`src/rtl/datapath_seq_pkg.sv`:
```
// Shared definitions for the microcoded datapath sequencer: microword layout,
// FSM state encoding, b-operand select codes and the shared ALU opcode set.
package datapath_seq_pkg;

    typedef enum logic [1:0] {
        ST_IDLE  = 2'd0,
        ST_PRIME = 2'd1,
        ST_RUN   = 2'd2,
        ST_DONE  = 2'd3
    } state_e;

    localparam int DEF_DATA_W = 16;
    localparam int DEF_REG_N  = 16;
    localparam int DEF_RW     = $clog2(DEF_REG_N);

    // Microword layout, LSB first: chk, flag_en, opcode, b_sel, imm, b, a, dest, wr, halt
    localparam int CHK_OFF     = 0;
    localparam int FLAG_EN_OFF = 1;
    localparam int OPCODE_OFF  = 2;
    localparam int OPCODE_W    = 4;
    localparam int B_SEL_OFF   = 6;
    localparam int B_SEL_W     = 2;
    localparam int IMM_OFF     = 8;

    function automatic int b_off(input int data_w);
        return IMM_OFF + data_w;
    endfunction

    function automatic int a_off(input int data_w, input int rw);
        return b_off(data_w) + rw;
    endfunction

    function automatic int dest_off(input int data_w, input int rw);
        return a_off(data_w, rw) + rw;
    endfunction

    function automatic int wr_off(input int data_w, input int rw);
        return dest_off(data_w, rw) + rw;
    endfunction

    function automatic int halt_off(input int data_w, input int rw);
        return wr_off(data_w, rw) + 1;
    endfunction

    function automatic int uw_calc(input int data_w, input int rw);
        return halt_off(data_w, rw) + 1;
    endfunction

    localparam int UW = uw_calc(DEF_DATA_W, DEF_RW);

    localparam logic [B_SEL_W-1:0] BSEL_REG   = 2'd0;
    localparam logic [B_SEL_W-1:0] BSEL_IMM   = 2'd1;
    localparam logic [B_SEL_W-1:0] BSEL_FLAGS = 2'd2;

    // Shared ALU opcode set used by the datapath that consumes our opcode output
    typedef enum logic [OPCODE_W-1:0] {
        ALU_ADD    = 4'd0,
        ALU_SUB    = 4'd1,
        ALU_AND    = 4'd2,
        ALU_OR     = 4'd3,
        ALU_XOR    = 4'd4,
        ALU_SHL    = 4'd5,
        ALU_SHR    = 4'd6,
        ALU_PASS_B = 4'd7
    } alu_op_e;

endpackage

```
`src/rtl/datapath_seq_seq_mem.sv`:
```
// Microword store: one synchronous write port, one synchronous read port.
// Deliberately not reset so a program survives a sequencer reset.
module seq_mem #(
    parameter int DEPTH = 32,
    parameter int UW    = 38,
    localparam int AW   = $clog2(DEPTH)
) (
    input  logic          clk,
    input  logic          we,
    input  logic [AW-1:0] wr_addr,
    input  logic [UW-1:0] wr_data,
    input  logic [AW-1:0] rd_addr,
    output logic [UW-1:0] rd_data
);

    logic [UW-1:0] mem [DEPTH];

    always_ff @(posedge clk) begin
        if (we) begin
            mem[wr_addr] <= wr_data;
        end
        rd_data <= mem[rd_addr];
    end

endmodule

```
`src/rtl/datapath_seq.sv`:
```
// Microcoded datapath sequencer: steps through program slots, decoding each into
// register/ALU control. Optional result checker enabled by DATAPATH_SEQ_CHECK_EN.
module datapath_seq
    import datapath_seq_pkg::*;
#(
    parameter int DEPTH  = 32,
    parameter int DATA_W = 16,
    parameter int REG_N  = 16,
    localparam int RW    = $clog2(REG_N),
    localparam int AW    = $clog2(DEPTH),
    localparam int MUW   = uw_calc(DATA_W, RW)
) (
    input  logic                clk,
    input  logic                rst,
    input  logic                start,
    input  logic                step_en,
    input  logic                loop_mode,
    input  logic                prog_we,
    input  logic [AW-1:0]       prog_addr,
    input  logic [MUW-1:0]      prog_data,
    input  logic [DATA_W-1:0]   result,
    output logic [REG_N-1:0]    reg_en,
    output logic [RW-1:0]       reg_a,
    output logic [RW-1:0]       reg_b,
    output logic [DATA_W-1:0]   imm,
    output logic [B_SEL_W-1:0]  b_sel,
    output logic [OPCODE_W-1:0] opcode,
    output logic                flag_en,
    output logic                busy,
    output logic                done,
`ifdef DATAPATH_SEQ_CHECK_EN
    output logic                mismatch,
    output logic [7:0]          err_count,
`endif
    output logic [AW-1:0]       pc
);

    localparam int B_OFF    = b_off(DATA_W);
    localparam int A_OFF    = a_off(DATA_W, RW);
    localparam int DEST_OFF = dest_off(DATA_W, RW);
    localparam int WR_OFF   = wr_off(DATA_W, RW);
    localparam int HALT_OFF = halt_off(DATA_W, RW);
    localparam logic [AW-1:0] LAST_PC = AW'(DEPTH - 1);

    state_e         state, state_n;
    logic [AW-1:0]  pc_n;
    logic [MUW-1:0] word;
    logic           w_halt;
    logic           w_wr;
    logic [RW-1:0]  w_dest;
    logic           run_step;
    logic           start_ok;
    logic           mem_we;

    assign w_halt   = word[HALT_OFF];
    assign w_wr     = word[WR_OFF];
    assign w_dest   = word[DEST_OFF +: RW];
    assign busy     = (state == ST_PRIME) || (state == ST_RUN);
    assign done     = (state == ST_DONE);
    assign run_step = (state == ST_RUN) && step_en;
    assign start_ok = start && ((state == ST_IDLE) || (state == ST_DONE));
    assign mem_we   = prog_we && !busy;

    // Read address is the next pc so the following slot is ready without a bubble
    seq_mem #(
        .DEPTH (DEPTH),
        .UW    (MUW)
    ) u_mem (
        .clk     (clk),
        .we      (mem_we),
        .wr_addr (prog_addr),
        .wr_data (prog_data),
        .rd_addr (pc_n),
        .rd_data (word)
    );

    always_ff @(posedge clk or posedge rst) begin
        if (rst) begin
            state <= ST_IDLE;
            pc    <= '0;
        end else begin
            state <= state_n;
            pc    <= pc_n;
        end
    end

    always_comb begin
        state_n = state;
        pc_n    = pc;
        case (state)
            ST_IDLE, ST_DONE: begin
                if (start) begin
                    state_n = ST_PRIME;
                    pc_n    = '0;
                end
            end
            // Re-reads slot 0 so a program write in the start cycle is observed
            ST_PRIME: state_n = ST_RUN;
            ST_RUN: begin
                if (step_en) begin
                    if (w_halt) begin
                        state_n = ST_DONE;
                    end else if (pc == LAST_PC) begin
                        if (loop_mode) begin
                            pc_n = '0;
                        end else begin
                            state_n = ST_DONE;
                        end
                    end else begin
                        pc_n = pc + AW'(1);
                    end
                end
            end
            default: state_n = ST_IDLE;
        endcase
    end

    always_comb begin
        reg_en  = '0;
        reg_a   = '0;
        reg_b   = '0;
        imm     = '0;
        b_sel   = '0;
        opcode  = '0;
        flag_en = 1'b0;
        if (state == ST_RUN) begin
            if (w_wr) begin
                reg_en = {{(REG_N-1){1'b0}}, 1'b1} << w_dest;
            end
            reg_a   = word[A_OFF +: RW];
            reg_b   = word[B_OFF +: RW];
            imm     = word[IMM_OFF +: DATA_W];
            b_sel   = word[B_SEL_OFF +: B_SEL_W];
            opcode  = word[OPCODE_OFF +: OPCODE_W];
            flag_en = word[FLAG_EN_OFF];
        end
    end

`ifdef DATAPATH_SEQ_CHECK_EN
    always_ff @(posedge clk or posedge rst) begin
        if (rst) begin
            mismatch  <= 1'b0;
            err_count <= '0;
        end else begin
            mismatch <= 1'b0;
            if (start_ok) begin
                err_count <= '0;
            end else if (run_step && word[CHK_OFF] &&
                         (result != word[IMM_OFF +: DATA_W])) begin
                mismatch <= 1'b1;
                if (err_count != 8'hff) begin
                    err_count <= err_count + 8'd1;
                end
            end
        end
    end
`else
    logic unused_chk;
    assign unused_chk = ^{result, word[CHK_OFF], run_step, start_ok};
`endif

endmodule

```
`config.mk`:
```
export PLATFORM = asap7
export DESIGN_NAME = datapath_seq
export DESIGN_NICKNAME = d
export VERILOG_FILES = /design/src/rtl/datapath_seq_pkg.sv /design/src/rtl/datapath_seq_seq_mem.sv /design/src/rtl/datapath_seq.sv
export SDC_FILE = /design/constraint.sdc
export NUM_CORES = 1
export LEC_CHECK = 0
export BUFFER_PORTS_ARGS = -buffer_cell BUFx2_ASAP7_75t_R
export CAP_MARGIN = 20
export CORE_ASPECT_RATIO = 0.8
export CORE_MARGIN = 1
export CORE_UTILIZATION = 30
export CORNER = TC
export CTS_BUF_LIST = BUFx4_ASAP7_75t_R BUFx8_ASAP7_75t_R BUFx16f_ASAP7_75t_R
export CTS_CLUSTER_DIAMETER = 15
export CTS_CLUSTER_SIZE = 8
export DETAILED_ROUTE_END_ITERATION = 10
export PLACE_DENSITY_LB_ADDON = 0.2
export SLEW_MARGIN = 40
export SYNTH_ARGS = -nofsm -noshare
export SYNTH_HDL_FRONTEND = slang
export SYNTH_SLANG_ARGS = --single-unit
```
`constraint.sdc`:
```
# times in ps, capacitances in fF
create_clock -name clk -period 430 [get_ports clk]
set_input_delay 129 -clock clk [delete_from_list [all_inputs] [get_ports clk]]
set_output_delay 129 -clock clk [all_outputs]
set_load 5 [all_outputs]
```
# Word level (Yosys, flattened, before mapping)
# Memories as Yosys holds them, arrays and structs flattened. A register that Yosys moved wholly into a read port is not among the register bits.
# Cells that the tools add are included.
# totals
ff_bits,7
ram_bits,1216
in_bits,65
out_inout_bits,54
wordCells,41
mem_count,1
# mem_list
name,words,width,rd,rd_ports_with_merged_regs,wr,line,source
u_mem.mem,32,38,1,1,1,datapath_seq_seq_mem.sv:16,logic [UW-1:0] mem [DEPTH];
# classes
addsub,1
n_eq_ne,8
shifts,1
muxes,22
reduce_logical,6
# ops
op,count
$mux W16,3
$mux W5,5
$shl A1 B4 Y16 const A,1
$mux W2,6
$mux W4,3
$pmux W5 S2,1
$ne A3 B2 Y1 const B,2
$pmux W2 S3,1
$add A5 B1 Y5 const B,1
$eq A5 B5 Y1 const B,1
$eq A2 B2 Y1 const B,2
$ne A2 B2 Y1 const B,2
$reduce_and A4 Y1,1
$mux W1,3
$eq A2 B1 Y1 const B,1
$logic_not A2 Y1,1
$reduce_or A2 Y1,1
$logic_and A1 B1 Y1,1
$logic_not A1 Y1,1
$logic_or A1 B1 Y1,1

# Logic depth before layout (Yosys ltp)
# Gate-level depths: netlist of the first run.
# depth
depth_word,6
depth_mapped,13
ltp_nobuf,9

# Cells and area by module
# A second synthesis of the first run with hierarchy kept.
# unflattened
hier_cells,6379
hier_area_um2,821.743
# modules_own_cells
module,n_inst,cells_per_inst,area_per_inst_um2,seq_area_each_um2
seq_mem,1,6255,808.957,365.666
datapath_seq,1,124,12.787,2.654

# Least setup slack after synthesis of the first run
# OpenSTA, ideal clock, no wires.
# synth_path
path_kind,in2reg
startpoint,input step_en
endpoint,"register u_mem.rd_data[36], read port of u_mem.mem"
setup_ps,19.8
arrival_time_ps,438.7
required_time_ps,410.2
path_slack_ps,-28.5
cell_stages,12
n_path_buf,3
path_cell_list,AND2x2 > AND4x1 > AO221x1 > BUFx6f > INVx4 > BUFx3 > BUFx2 > OA211x2 > OR4x1 > OA211x2 > OAI21x1 > OA31x2
# synth_via
elab_chain_cells,2
# synth_rtl
element,line,source
from (decl),datapath_seq.sv:16,"input logic step_en,"
$mux W5,datapath_seq.sv:100,if (step_en) begin
$pmux W5 S2,datapath_seq.sv:90,case (state)
to (decl),datapath_seq_seq_mem.sv:13,output logic [UW-1:0] rd_data
# Every way passes these cells.
# A chain may end at the register's enable or synchronous reset.

# Worst setup path after layout of the first run
# layout_path
startpoint,register state[0]
endpoint,output reg_en[12]
# layout_via
elab_chain_cells,2
# layout_rtl
element,line,source
from (decl),datapath_seq.sv:45,"state_e state, state_n;"
from (signal assigned),datapath_seq.sv:82,state <= state_n;
$eq A2 B2 Y1,datapath_seq.sv:126,if (state == ST_RUN) begin
$mux W16,datapath_seq.sv:126,
to (decl),datapath_seq.sv:22,"output logic [REG_N-1:0] reg_en,"
# Every way passes these cells.

==> flow_metrics.env, run 1 <==
export IMPL_synth_seq_cells=1228
export IMPL_track_usage_pct=9.90
export IMPL_dpl_hpwl_mm=16.2
export IMPL_finalCriticalPeriod_ps=478
export IMPL_cp_slowest_cell="DFFASRHQNx1"
export IMPL_leakage_uw=0.907
export IMPL_slew_headroom_pct=38.7
export IMPL_cp_slowest_stage_delay_ps=59
export IMPL_clock_latency_ps=113
export IMPL_vias=60200
export IMPL_num_rows=172
export IMPL_worstPathCellList="BUFx3 -> BUFx6f -> NAND2x2 -> BUFx6f -> OR4x1 -> BUFx3 -> NOR2x1 -> BUFx3"
export IMPL_die_w_um=60.4
export IMPL_skew_ps=12.5
export IMPL_cts_hold_buf=0
export IMPL_ys_types=37
export IMPL_end_kind="output port"
export IMPL_cts_tree="done"
export IMPL_htree_num_levels=4
export IMPL_drc_errors=0
export IMPL_tns_ps=-2624
export IMPL_start_kind="register"
export IMPL_syn_avg_cell_area_sq_um=0.132
export IMPL_worstPathArrival_ps=349
export IMPL_async_flop_share_pct=0.570
export IMPL_violations="negative setup slack"
export IMPL_fp_dieH_um=48.7
export IMPL_ys_flop_type="DFFHQNx1"
export IMPL_grt_pass1_vias=51400
export IMPL_root_buffer="BUFx16f"
export IMPL_antenna_cells=0
export IMPL_r2r_end="u_mem.rd_data[14]$_DFF_P_"
export IMPL_fmax_ghz=2.09
export IMPL_drt_wirelength_per_cell_um=3.69
export IMPL_viasPerCell=8.73
export IMPL_grt_overflow=0
export IMPL_yosysSeqAreaShare_pct=43.8
export IMPL_vdd_drop_max_v=0.00603
export IMPL_finalWirelength_mm=25.5
export IMPL_critPathMaxFanout=4
export IMPL_crit_type="reg2out"
export IMPL_clock_sinks=1228
export IMPL_finalCritPeriodShare_pct=111
export IMPL_grt_max_degree=53
export IMPL_drive_gt1_share_pct=26.2
export IMPL_worst_pin_slew_ps=196
export IMPL_rr_worst_depth=11
export IMPL_wl_m4_mm=2.19
export IMPL_drt_m2_wl_mm=11.5
export IMPL_max_cap_viol_count=0
export IMPL_utilization_pct=34.3
export IMPL_hold_violations=0
export IMPL_rr_startpoint="state[1]$_DFFE_PP0P_"
export IMPL_required_ps=301
export IMPL_final_nets=6432
export IMPL_rsz0062_at_grt="true"
export IMPL_r2r_slack_ps=-31
export IMPL_gp_congestion=0.562
export IMPL_path_clk_slew_ps=11
export IMPL_final_max_slew_viol_count=0
export IMPL_start_util_pct=30.2
export IMPL_syn_inst=6195
export IMPL_setup_viol=84
export IMPL_power_density_nw_per_um2=20900
export IMPL_grt_pass1_wl_mm=35.1
export IMPL_io_pins=119
export IMPL_port_buffers=101
export IMPL_outcome="complete, but fails checks"
export IMPL_hold_path_class="in2async"
export IMPL_drtIter0Drc=1372
export IMPL_area_delta_synth_final_pct=13.7
export IMPL_crit_top_cell="BUFx3"
export IMPL_syn_cell_area_sq_um=819
export IMPL_dieArea_sq_um=2940
export IMPL_cts_buffers=179
export IMPL_drt_first_pass_iters=4
export IMPL_yosysWarnings=1
export IMPL_layout_setup_ws_ps=-48.2
export IMPL_wl_m3_mm=11.2
export IMPL_clockBufferDepth=4
export IMPL_drtAntennaViolNets=0
export IMPL_coreArea_sq_um=2710
metal layers:
metal	vias up	part of all wire (%)	global-route usage, %
M2	34700	45	26.0
M6	0	0	0
M4	404	8.6	2.51
M7	-	0	0
M1	21800	-	-
M5	0	2.2	1.58
M3	3249	44	18.4
placed cells by master, fill, tap and decap left out, types with 27 or more instances in the layout:
master / count
AO221x1: 122
NOR2x2: 27
AO222x2: 27
OR4x1: 37
OA211x2: 178
BUFx12f: 56
BUFx16f: 181
OA31x2: 28
OR5x1: 33
OA21x2: 149
AO21x1: 1548
DFFHQNx1: 1221
BUFx2: 52
OR3x1: 31
OAI21x1: 58
NOR2x1: 1176
AND3x1: 147
NAND2x1: 63
OAI22x1: 60
AND4x1: 121
AOI211x1: 28
AND2x2: 310
OA22x2: 47
BUFx6f: 214
BUFx3: 295
synth_stat cells, types with 2 or more instances:
master	number	share of area, %
AOI21x1	17	0.24
OA21x2	148	1.8
OR5x1	33	0.47
OA33x2	5	0.089
AND4x1	122	1.5
BUFx2	638	5.7
DFFHQNx1	1221	43
BUFx6f	6	0.11
AO21x1	1550	17
INVx1	27	0.14
NOR2x1	1203	13
OR4x1	38	0.47
OR2x2	3	0.032
AND2x2	324	3.5
OAI22x1	60	1.1
OR3x1	31	0.33
BUFx5	2	0.028
OA31x2	28	0.75
NAND2x1	68	0.73
OA22x2	47	0.84
DFFASRHQNx1	7	0.32
OAI21x1	58	0.83
AO221x1	123	2.2
AND3x1	154	1.6
AOI22x1	6	0.11
AOI211x1	28	0.60
NAND2x2	2	0.036
AO222x2	27	0.58
BUFx4f	3	0.043
AO211x2	3	0.085
INVx2	3	0.021
BUFx3	28	0.30
OA211x2	178	2.5
flip-flops by register name, indices dropped and copies added, names as in the netlist:
| register | flops |
|---|---|
| pc | 5 |
| u_mem.rd_data | 37 |
| u_mem.mem | 1184 |
| state | 2 |
repair_timing:
action / in CTS / in global routing
setup buffers: 53 / 13
setup endpoints to repair: 87 / 226
cloned: 22 / 6
resized for setup: 289 / 84
pin swaps: 50 / 56
power by group:
group | switching (uW) | total, uW | internal, uW
Clock | 1550 | 4440 | 2880
Sequential | 1280 | 8040 | 6760
Combinational | 2880 | 6960 | 4080
Total | 5720 | 19400 | 13700
area by class of cell:
cell class	count	area (sq um)
clock buffers	184	58.1
clock inverters	8	1.62
fillers	12100	1780
inverters	31	1.68
multi-input cells	4260	412
flip-flops and latches	1228	359
well taps	518	15.1
tie cells	7	0.306
repair buffers	659	83.2
repair inverters	1	0.117
worst max-delay path by stage:
stage / start / end / cells after the start
global route: state[1]$_DFFE_PP0P_ / reg_en[11] / 8
CTS: state[0]$_DFFE_PP0P_ / reg_en[10] / 8
global placement: loop_mode / u_mem.rd_data[5]$_DFF_P_ / 12
finish: state[0]$_DFFE_PP0P_ / reg_en[12] / 8
detailed placement: loop_mode / u_mem.rd_data[5]$_DFF_P_ / 12
floorplan: step_en / u_mem.rd_data[32]$_DFF_P_ / 12
kinds of logic after synthesis:
| family | count (synthesis) | synth area share, % |
|---|---|---|
| buffers and inverters | 708 | 6.33 |
| AO/OA/AOI/OAI | 2278 | 28.3 |
| other | 1 | 0.00534 |
| XOR/XNOR | 1 | 0.0196 |
| AND/OR/NAND/NOR | 1979 | 21.6 |
| flip-flops | 1228 | 43.8 |
per-stage QoR:
| stage | worst slack (ps) | std cells | power (uW) | hold WS [ps] | cell area (sq um) |
|---|---|---|---|---|---|
| 2_1_floorplan | -11.7 | 6201 | 13500 | 63.1 | 821 |
| 4_1_cts | -65.9 | 6881 | 19400 | 20.7 | 926 |
| 5_1_grt | -60.8 | 6896 | 20000 | 30.2 | 931 |
| 3_3_place_gp | -99.1 | 6617 | 14500 | 64.8 | 847 |
| 3_5_place_dp | -97.1 | 6617 | 14500 | 65.1 | 847 |
| 6_report | -48.2 | 6896 | 19400 | 37.0 | 931 |
worst max-delay path, delay by kind of cell (launching register included):
kind,cells,cell delay (ps)
flip-flops,1,59
buffers and inverters,5,111
AND/OR/NAND/NOR,3,61
Note: power is estimated with default switching activity, not from simulation.
==> run 2: changes to the inputs <==
--- a/config.mk
+++ b/config.mk
@@ -15,7 +15,9 @@
 export CTS_CLUSTER_DIAMETER = 15
 export CTS_CLUSTER_SIZE = 8
 export DETAILED_ROUTE_END_ITERATION = 10
+export GPL_TIMING_DRIVEN = 0
 export PLACE_DENSITY_LB_ADDON = 0.2
+export SETUP_SLACK_MARGIN = 40.0
 export SLEW_MARGIN = 40
 export SYNTH_ARGS = -nofsm -noshare
 export SYNTH_HDL_FRONTEND = slang
==> flow_metrics.env, run 2 (synthesis gave the netlist of run 1 again) <==
export IMPL_dpl_hpwl_mm=24.0
export IMPL_seqPwrFrac_pct=40.2
export IMPL_r2r_slack_ps=-74
export IMPL_pre_cts_slack_ps=-190
export IMPL_die_w_um=60.4
export IMPL_drt_wirelength_per_cell_um=4.64
export IMPL_dieArea_sq_um=2940
export IMPL_clkPwrFrac_pct=22.4
export IMPL_required_ps=534
export IMPL_vias=67000
export IMPL_port_buffers=101
export IMPL_antenna_cells=0
export IMPL_area_delta_synth_final_pct=16.9
export IMPL_setup_viol=87
export IMPL_viasPerCell=9.34
export IMPL_final_cell_mix="1545 x AO21x1, 1221 x DFFHQNx1, 1144 x NOR2x1"
export IMPL_cts_buffers=179
export IMPL_multiInputGateArea_sq_um=414
export IMPL_swShare_pct=31.3
export IMPL_violations="negative setup slack"
export IMPL_start_kind="register"
export IMPL_final_nets=6712
export IMPL_finalCriticalPeriod_ps=504
export IMPL_gp_congestion=0.636
export IMPL_coreArea_sq_um=2710
export IMPL_outcome="complete, but fails checks"
export IMPL_rsz0062_at_grt="true"
export IMPL_root_buffer="BUFx16f"
export IMPL_hold_path_class="in2async"
export IMPL_instances_no_fill=7172
export IMPL_cts_tree="done"
export IMPL_path_delay_family="compound AO/OA/AOI/OAI gates"
export IMPL_io_pins=119
export IMPL_grt_overflow=0
export IMPL_final_common_cell="AO21x1"
export IMPL_p_total_uw=20000
export IMPL_cp_slowest_cell="DFFASRHQNx1"
export IMPL_worst_pin_slew_ps=102
export IMPL_hold_violations=0
export IMPL_switchingPower_uw=6260
export IMPL_crit_type="reg2reg"
export IMPL_vdd_drop_max_v=0.00582
export IMPL_final_max_slew_viol_count=0
export IMPL_htree_num_levels=4
export IMPL_cts_hold_buf=0
export IMPL_finalCritPeriodShare_pct=117
export IMPL_drtAntennaViolNets=0
export IMPL_drt_first_pass_iters=6
export IMPL_largest_reg_flops=1184
export IMPL_clockBufferDepth=4
export IMPL_placed_cell_area_sq_um=844
export IMPL_cp_startpoint="pc[1]$_DFF_PP0_"
export IMPL_slew_headroom_pct=68.1
export IMPL_fillers=12500
export IMPL_grt_max_degree=13
export IMPL_rr_worst_depth=14
export IMPL_critPathMaxFanout=7
export IMPL_rr_startpoint="pc[1]$_DFF_PP0_"
export IMPL_cp_slowest_stage_delay_ps=59
export IMPL_clock_latency_ps=125
export IMPL_finalWirelength_mm=33.3
export IMPL_worstPathCellList="BUFx6f -> OR4x1 -> OR2x2 -> AO221x2 -> BUFx6f -> INVx8 -> BUFx12f -> AO211x2 -> BUFx3 -> BUFx6f -> BUFx6f -> OAI22x1 -> OA21x2 -> OA33x2"
export IMPL_critical_path_buf_inv_count=7
export IMPL_num_rows=172
export IMPL_crit_top_cell="BUFx6f"
export IMPL_start_util_pct=30.2
export IMPL_drc_errors=0
export IMPL_skew_ps=16.6
export IMPL_internal_power_uw=13800
export IMPL_power_density_nw_per_um2=20900
export IMPL_layout_setup_ws_ps=-74.0
export IMPL_placed_cells=6820
export IMPL_worstPathArrival_ps=608
export IMPL_r2r_end="u_mem.rd_data[22]$_DFF_P_"
export IMPL_grt_pass1_wl_mm=42.9
export IMPL_reg_top3="u_mem.mem x1184, u_mem.rd_data x37, pc x5"
export IMPL_end_kind="register"
export IMPL_track_usage_pct=12.8
export IMPL_leakage_uw=0.952
export IMPL_largest_register="u_mem.mem"
export IMPL_clock_sinks=1228
export IMPL_drive_gt1_share_pct=29.9
export IMPL_grt_pass1_vias=53600
export IMPL_combPwrFrac_pct=37.4
export IMPL_drtIter0Drc=1559
export IMPL_fp_dieH_um=48.7
export IMPL_fin_area_sq_um=957
export IMPL_max_cap_viol_count=0
export IMPL_utilization_pct=35.3
export IMPL_fmax_ghz=1.98
export IMPL_ff_latch_area_sq_um=359
export IMPL_path_clk_slew_ps=11
[run 2: cell count changes in the layout (fill, tap and decap cells not counted), sizes merged]
cell     delta
CKINVDC     -1
OA21        -1
AND2        -1
INV         -6
BUF       +285
[run 2: area by class of cell]
cell class | instances | area share [%]
Multi-Input combinational cell | 4258 | 43.3
Sequential cell | 1228 | 37.5
Buffer | 677 | 7.99
Clock buffer | 186 | 6.19
Timing Repair Buffer | 265 | 3.24
Tap cell | 518 | 1.58
Inverter | 31 | 0.190
Clock inverter | 2 | 0.0472
Tie cell | 7 | 0.0320
[run 2: how the worst max path moves through the flow]
stage / endpoint / slack (ps) / cells after the start
after floorplan: u_mem.rd_data[32]$_DFF_P_ / -12 / 12
after global placement: u_mem.rd_data[21]$_DFF_P_ / -189 / 11
after detailed placement: u_mem.rd_data[21]$_DFF_P_ / -190 / 11
after CTS: reg_en[12] / -74 / 7
after global routing: u_mem.rd_data[19]$_DFF_P_ / -85 / 16
final: u_mem.rd_data[22]$_DFF_P_ / -74 / 14
[run 2: power groups by stage]
stage,sequential [uW],clock [uW],combinational [uW]
after floorplan,7910,0,5560
after global placement,8070,0,6710
after detailed placement,8080,0,6740
after CTS,8020,4480,7230
after global routing,8150,4620,7720
final,8060,4480,7500
[run 2: timing repair]
item | CTS | global route
pin swaps | 79 | 67
setup endpoints to repair | 942 | 871
gates cloned | 15 | 28
gates resized for setup | 601 | 501
setup buffers | 83 | 38
[run 2: per-stage QoR]
| step | hold slack (ps) | TNS, ps |
|---|---|---|
| final | 24.6 | -4555 |
| after global routing | 21.4 | -5617 |
| after CTS | 10.1 | -5094 |
| after detailed placement | 65.2 | -20294 |
| after global placement | 65.7 | -20371 |
| after floorplan | 63.1 | -279 |
[run 2: per-layer routing]
metal / GRT usage (%) / wire length [um] / share of wire, % / vias to the layer above
M5: 2.24 / 867 / 2.6 / 20
M3: 22.8 / 14000 / 42 / 5691
M1: - / - / - / 22400
M2: 31.3 / 13400 / 40 / 38300
M6: 0.240 / 75 / 0.23 / 0
M7: 0 / 0 / 0 / -
M4: 6.62 / 4920 / 15 / 602
==> run 3: changes to the inputs <==
--- a/config.mk
+++ b/config.mk
@@ -16,7 +16,7 @@
 export CTS_CLUSTER_SIZE = 8
 export DETAILED_ROUTE_END_ITERATION = 10
 export GPL_TIMING_DRIVEN = 0
-export PLACE_DENSITY_LB_ADDON = 0.2
+export PLACE_DENSITY_LB_ADDON = 0.08
 export SETUP_SLACK_MARGIN = 40.0
 export SLEW_MARGIN = 40
 export SYNTH_ARGS = -nofsm -noshare
==> flow_metrics.env, run 3 (synthesis gave the netlist of run 1 again) <==
export IMPL_outcome="complete, but fails checks"
export IMPL_violations="negative setup slack"
export IMPL_rsz0062_at_grt="true"
export IMPL_swShare_pct=31.4
export IMPL_utilization_pct=35.0
export IMPL_worst_pin_slew_ps=145
export IMPL_hold_ws_ps=33.6
export IMPL_clkPwrFrac_pct=22.4
export IMPL_num_rows=172
export IMPL_combPwrFrac_pct=37.5
export IMPL_cts_hold_buf=0
export IMPL_antenna_cells=0
export IMPL_grt_overflow=0
export IMPL_root_buffer="BUFx16f"
export IMPL_vdd_drop_max_v=0.00470
export IMPL_hold_path_class="in2async"
export IMPL_cts_tree="done"
export IMPL_required_ps=525
export IMPL_leakage_uw=0.927
export IMPL_drt_first_pass_iters=6
export IMPL_grt_max_degree=14
export IMPL_dieArea_sq_um=2940
export IMPL_pre_cts_slack_ps=-193
export IMPL_start_kind="register"
export IMPL_rr_startpoint="pc[1]$_DFF_PP0_"
export IMPL_vias=65800
export IMPL_grt_pass1_vias=53000
export IMPL_cp_slowest_stage_delay_ps=58
export IMPL_power_density_nw_per_um2=21100
export IMPL_htree_num_levels=4
export IMPL_io_pins=119
export IMPL_setup_viol=85
export IMPL_critPathMaxFanout=6
export IMPL_die_w_um=60.4
export IMPL_grt_pass1_wl_mm=44.6
export IMPL_viasPerCell=9.22
export IMPL_slew_headroom_pct=54.6
export IMPL_rr_worst_depth=12
export IMPL_drc_errors=0
export IMPL_drive_gt1_share_pct=29.0
export IMPL_max_cap_viol_count=0
export IMPL_seqPwrFrac_pct=40.1
export IMPL_fp_dieH_um=48.7
export IMPL_cp_startpoint="pc[1]$_DFF_PP0_"
export IMPL_worstPathCellList="BUFx6f -> OR4x1 -> OR2x2 -> AO221x2 -> BUFx12f -> BUFx12f -> AO211x2 -> BUFx6f -> AO221x1 -> OA211x2 -> OAI21x1 -> OA31x2"
export IMPL_endpoint="u_mem.rd_data[18]$_DFF_P_"
export IMPL_switchingPower_uw=6290
export IMPL_final_max_slew_viol_count=0
export IMPL_port_buffers=101
export IMPL_drtAntennaViolNets=0
export IMPL_final_cell_mix="1545 x AO21x1, 1221 x DFFHQNx1, 1170 x NOR2x1"
export IMPL_clock_latency_ps=121
export IMPL_largest_reg_flops=1184
export IMPL_fmax_ghz=1.94
export IMPL_crit_type="reg2reg"
export IMPL_coreArea_sq_um=2710
export IMPL_reg_top3="u_mem.mem x1184, u_mem.rd_data x37, pc x5"
export IMPL_r2r_slack_ps=-85
export IMPL_cp_slowest_cell="DFFASRHQNx1"
export IMPL_finalCritPeriodShare_pct=120
export IMPL_finalWirelength_mm=34.9
export IMPL_finalCriticalPeriod_ps=515
export IMPL_internal_power_uw=13700
export IMPL_start_util_pct=30.2
export IMPL_dpl_hpwl_mm=25.3
export IMPL_gp_congestion=0.629
export IMPL_skew_ps=15.4
export IMPL_final_common_cell="AO21x1"
export IMPL_largest_register="u_mem.mem"
export IMPL_clockBufferDepth=4
export IMPL_final_nets=6672
export IMPL_end_kind="register"
export IMPL_worstPathArrival_ps=609
export IMPL_hold_violations=0
export IMPL_cts_buffers=179
export IMPL_r2r_end="u_mem.rd_data[18]$_DFF_P_"
export IMPL_layout_setup_ws_ps=-84.7
export IMPL_area_delta_synth_final_pct=15.7
export IMPL_path_clk_slew_ps=10
export IMPL_track_usage_pct=13.5
export IMPL_clock_sinks=1228
export IMPL_drtIter0Drc=1175
export IMPL_drt_wirelength_per_cell_um=4.89
run 3: cell count changes in the layout (fill, tap and decap cells not counted), sizes merged:
cell,before,now
INV,32,34
BUF,1128,1087
run 3: how the worst min path moves through the flow:
stage                                          start                         end  slack [ps]  cells past startpoint
final                                            rst             pc[1]$_DFF_PP0_          34                      2
after global routing                             rst             pc[1]$_DFF_PP0_          32                      2
after CTS                                        rst             pc[4]$_DFF_PP0_          19                      2
after detailed placement  u_mem.mem[21][1]$_DFFE_PP_  u_mem.mem[21][1]$_DFFE_PP_          65                      2
after global placement    u_mem.mem[21][1]$_DFFE_PP_  u_mem.mem[21][1]$_DFFE_PP_          65                      2
after floorplan           u_mem.mem[28][1]$_DFFE_PP_  u_mem.mem[28][1]$_DFFE_PP_          63                      2
run 3: worst max-delay path, delay by kind of cell (launching register included):
| kind | cells | cell delay (ps) |
|---|---|---|
| DFF | 1 | 58 |
| buffers and inverters | 4 | 98 |
| and+or+nand+nor | 2 | 68 |
| AOI/OAI and AO/OA | 6 | 244 |
run 3: repair_timing:
action,CTS,global route
setup endpoints to repair,1102,996
pin swaps,71,96
cloned,15,17
setup buffers,47,45
resized for setup,491,519
run 3: per-layer routing:
metal | wire length, um | global-route usage, % | vias to the layer above
M2 | 15000 | 33.7 | 38600
M7 | 0 | 0 | -
M1 | - | - | 22300
M6 | 7 | 0.0269 | 0
M3 | 15200 | 24.8 | 4332
M5 | 812 | 2.16 | 4
M4 | 3850 | 5.62 | 508
run 3: area by class of cell:
| class | count | area, sq um |
|---|---|---|
| multi-input combinational | 4258 | 412 |
| timing repair buffer | 225 | 26.8 |
| clock inverter | 4 | 0.744 |
| inverter | 31 | 1.91 |
| clock buffer | 185 | 58.7 |
| tie | 7 | 0.306 |
| fill | 12700 | 1760 |
| tap | 518 | 15.1 |
| buffer | 677 | 73.2 |
| sequential | 1228 | 359 |
run 3: power by group through the flow:
stage | clock network (uW) | logic, uW | registers, uW
6_report | 4480 | 7520 | 8030
5_1_grt | 4630 | 7780 | 8130
4_1_cts | 4490 | 7210 | 8010
3_5_place_dp | 0 | 6810 | 8070
3_3_place_gp | 0 | 6790 | 8070
2_1_floorplan | 0 | 5560 | 7910
run 3: per-stage QoR:
stage          setup TNS (ps)  power (uW)  instances  instance area, sq um
2_1_floorplan            -279       13500       6201                   822
3_3_place_gp           -25901       14900       6820                   844
3_5_place_dp           -26158       14900       6820                   844
4_1_cts                 -5562       19700       7071                   924
5_1_grt                 -5951       20500       7133                   948
6_report                -5040       20000       7133                   948
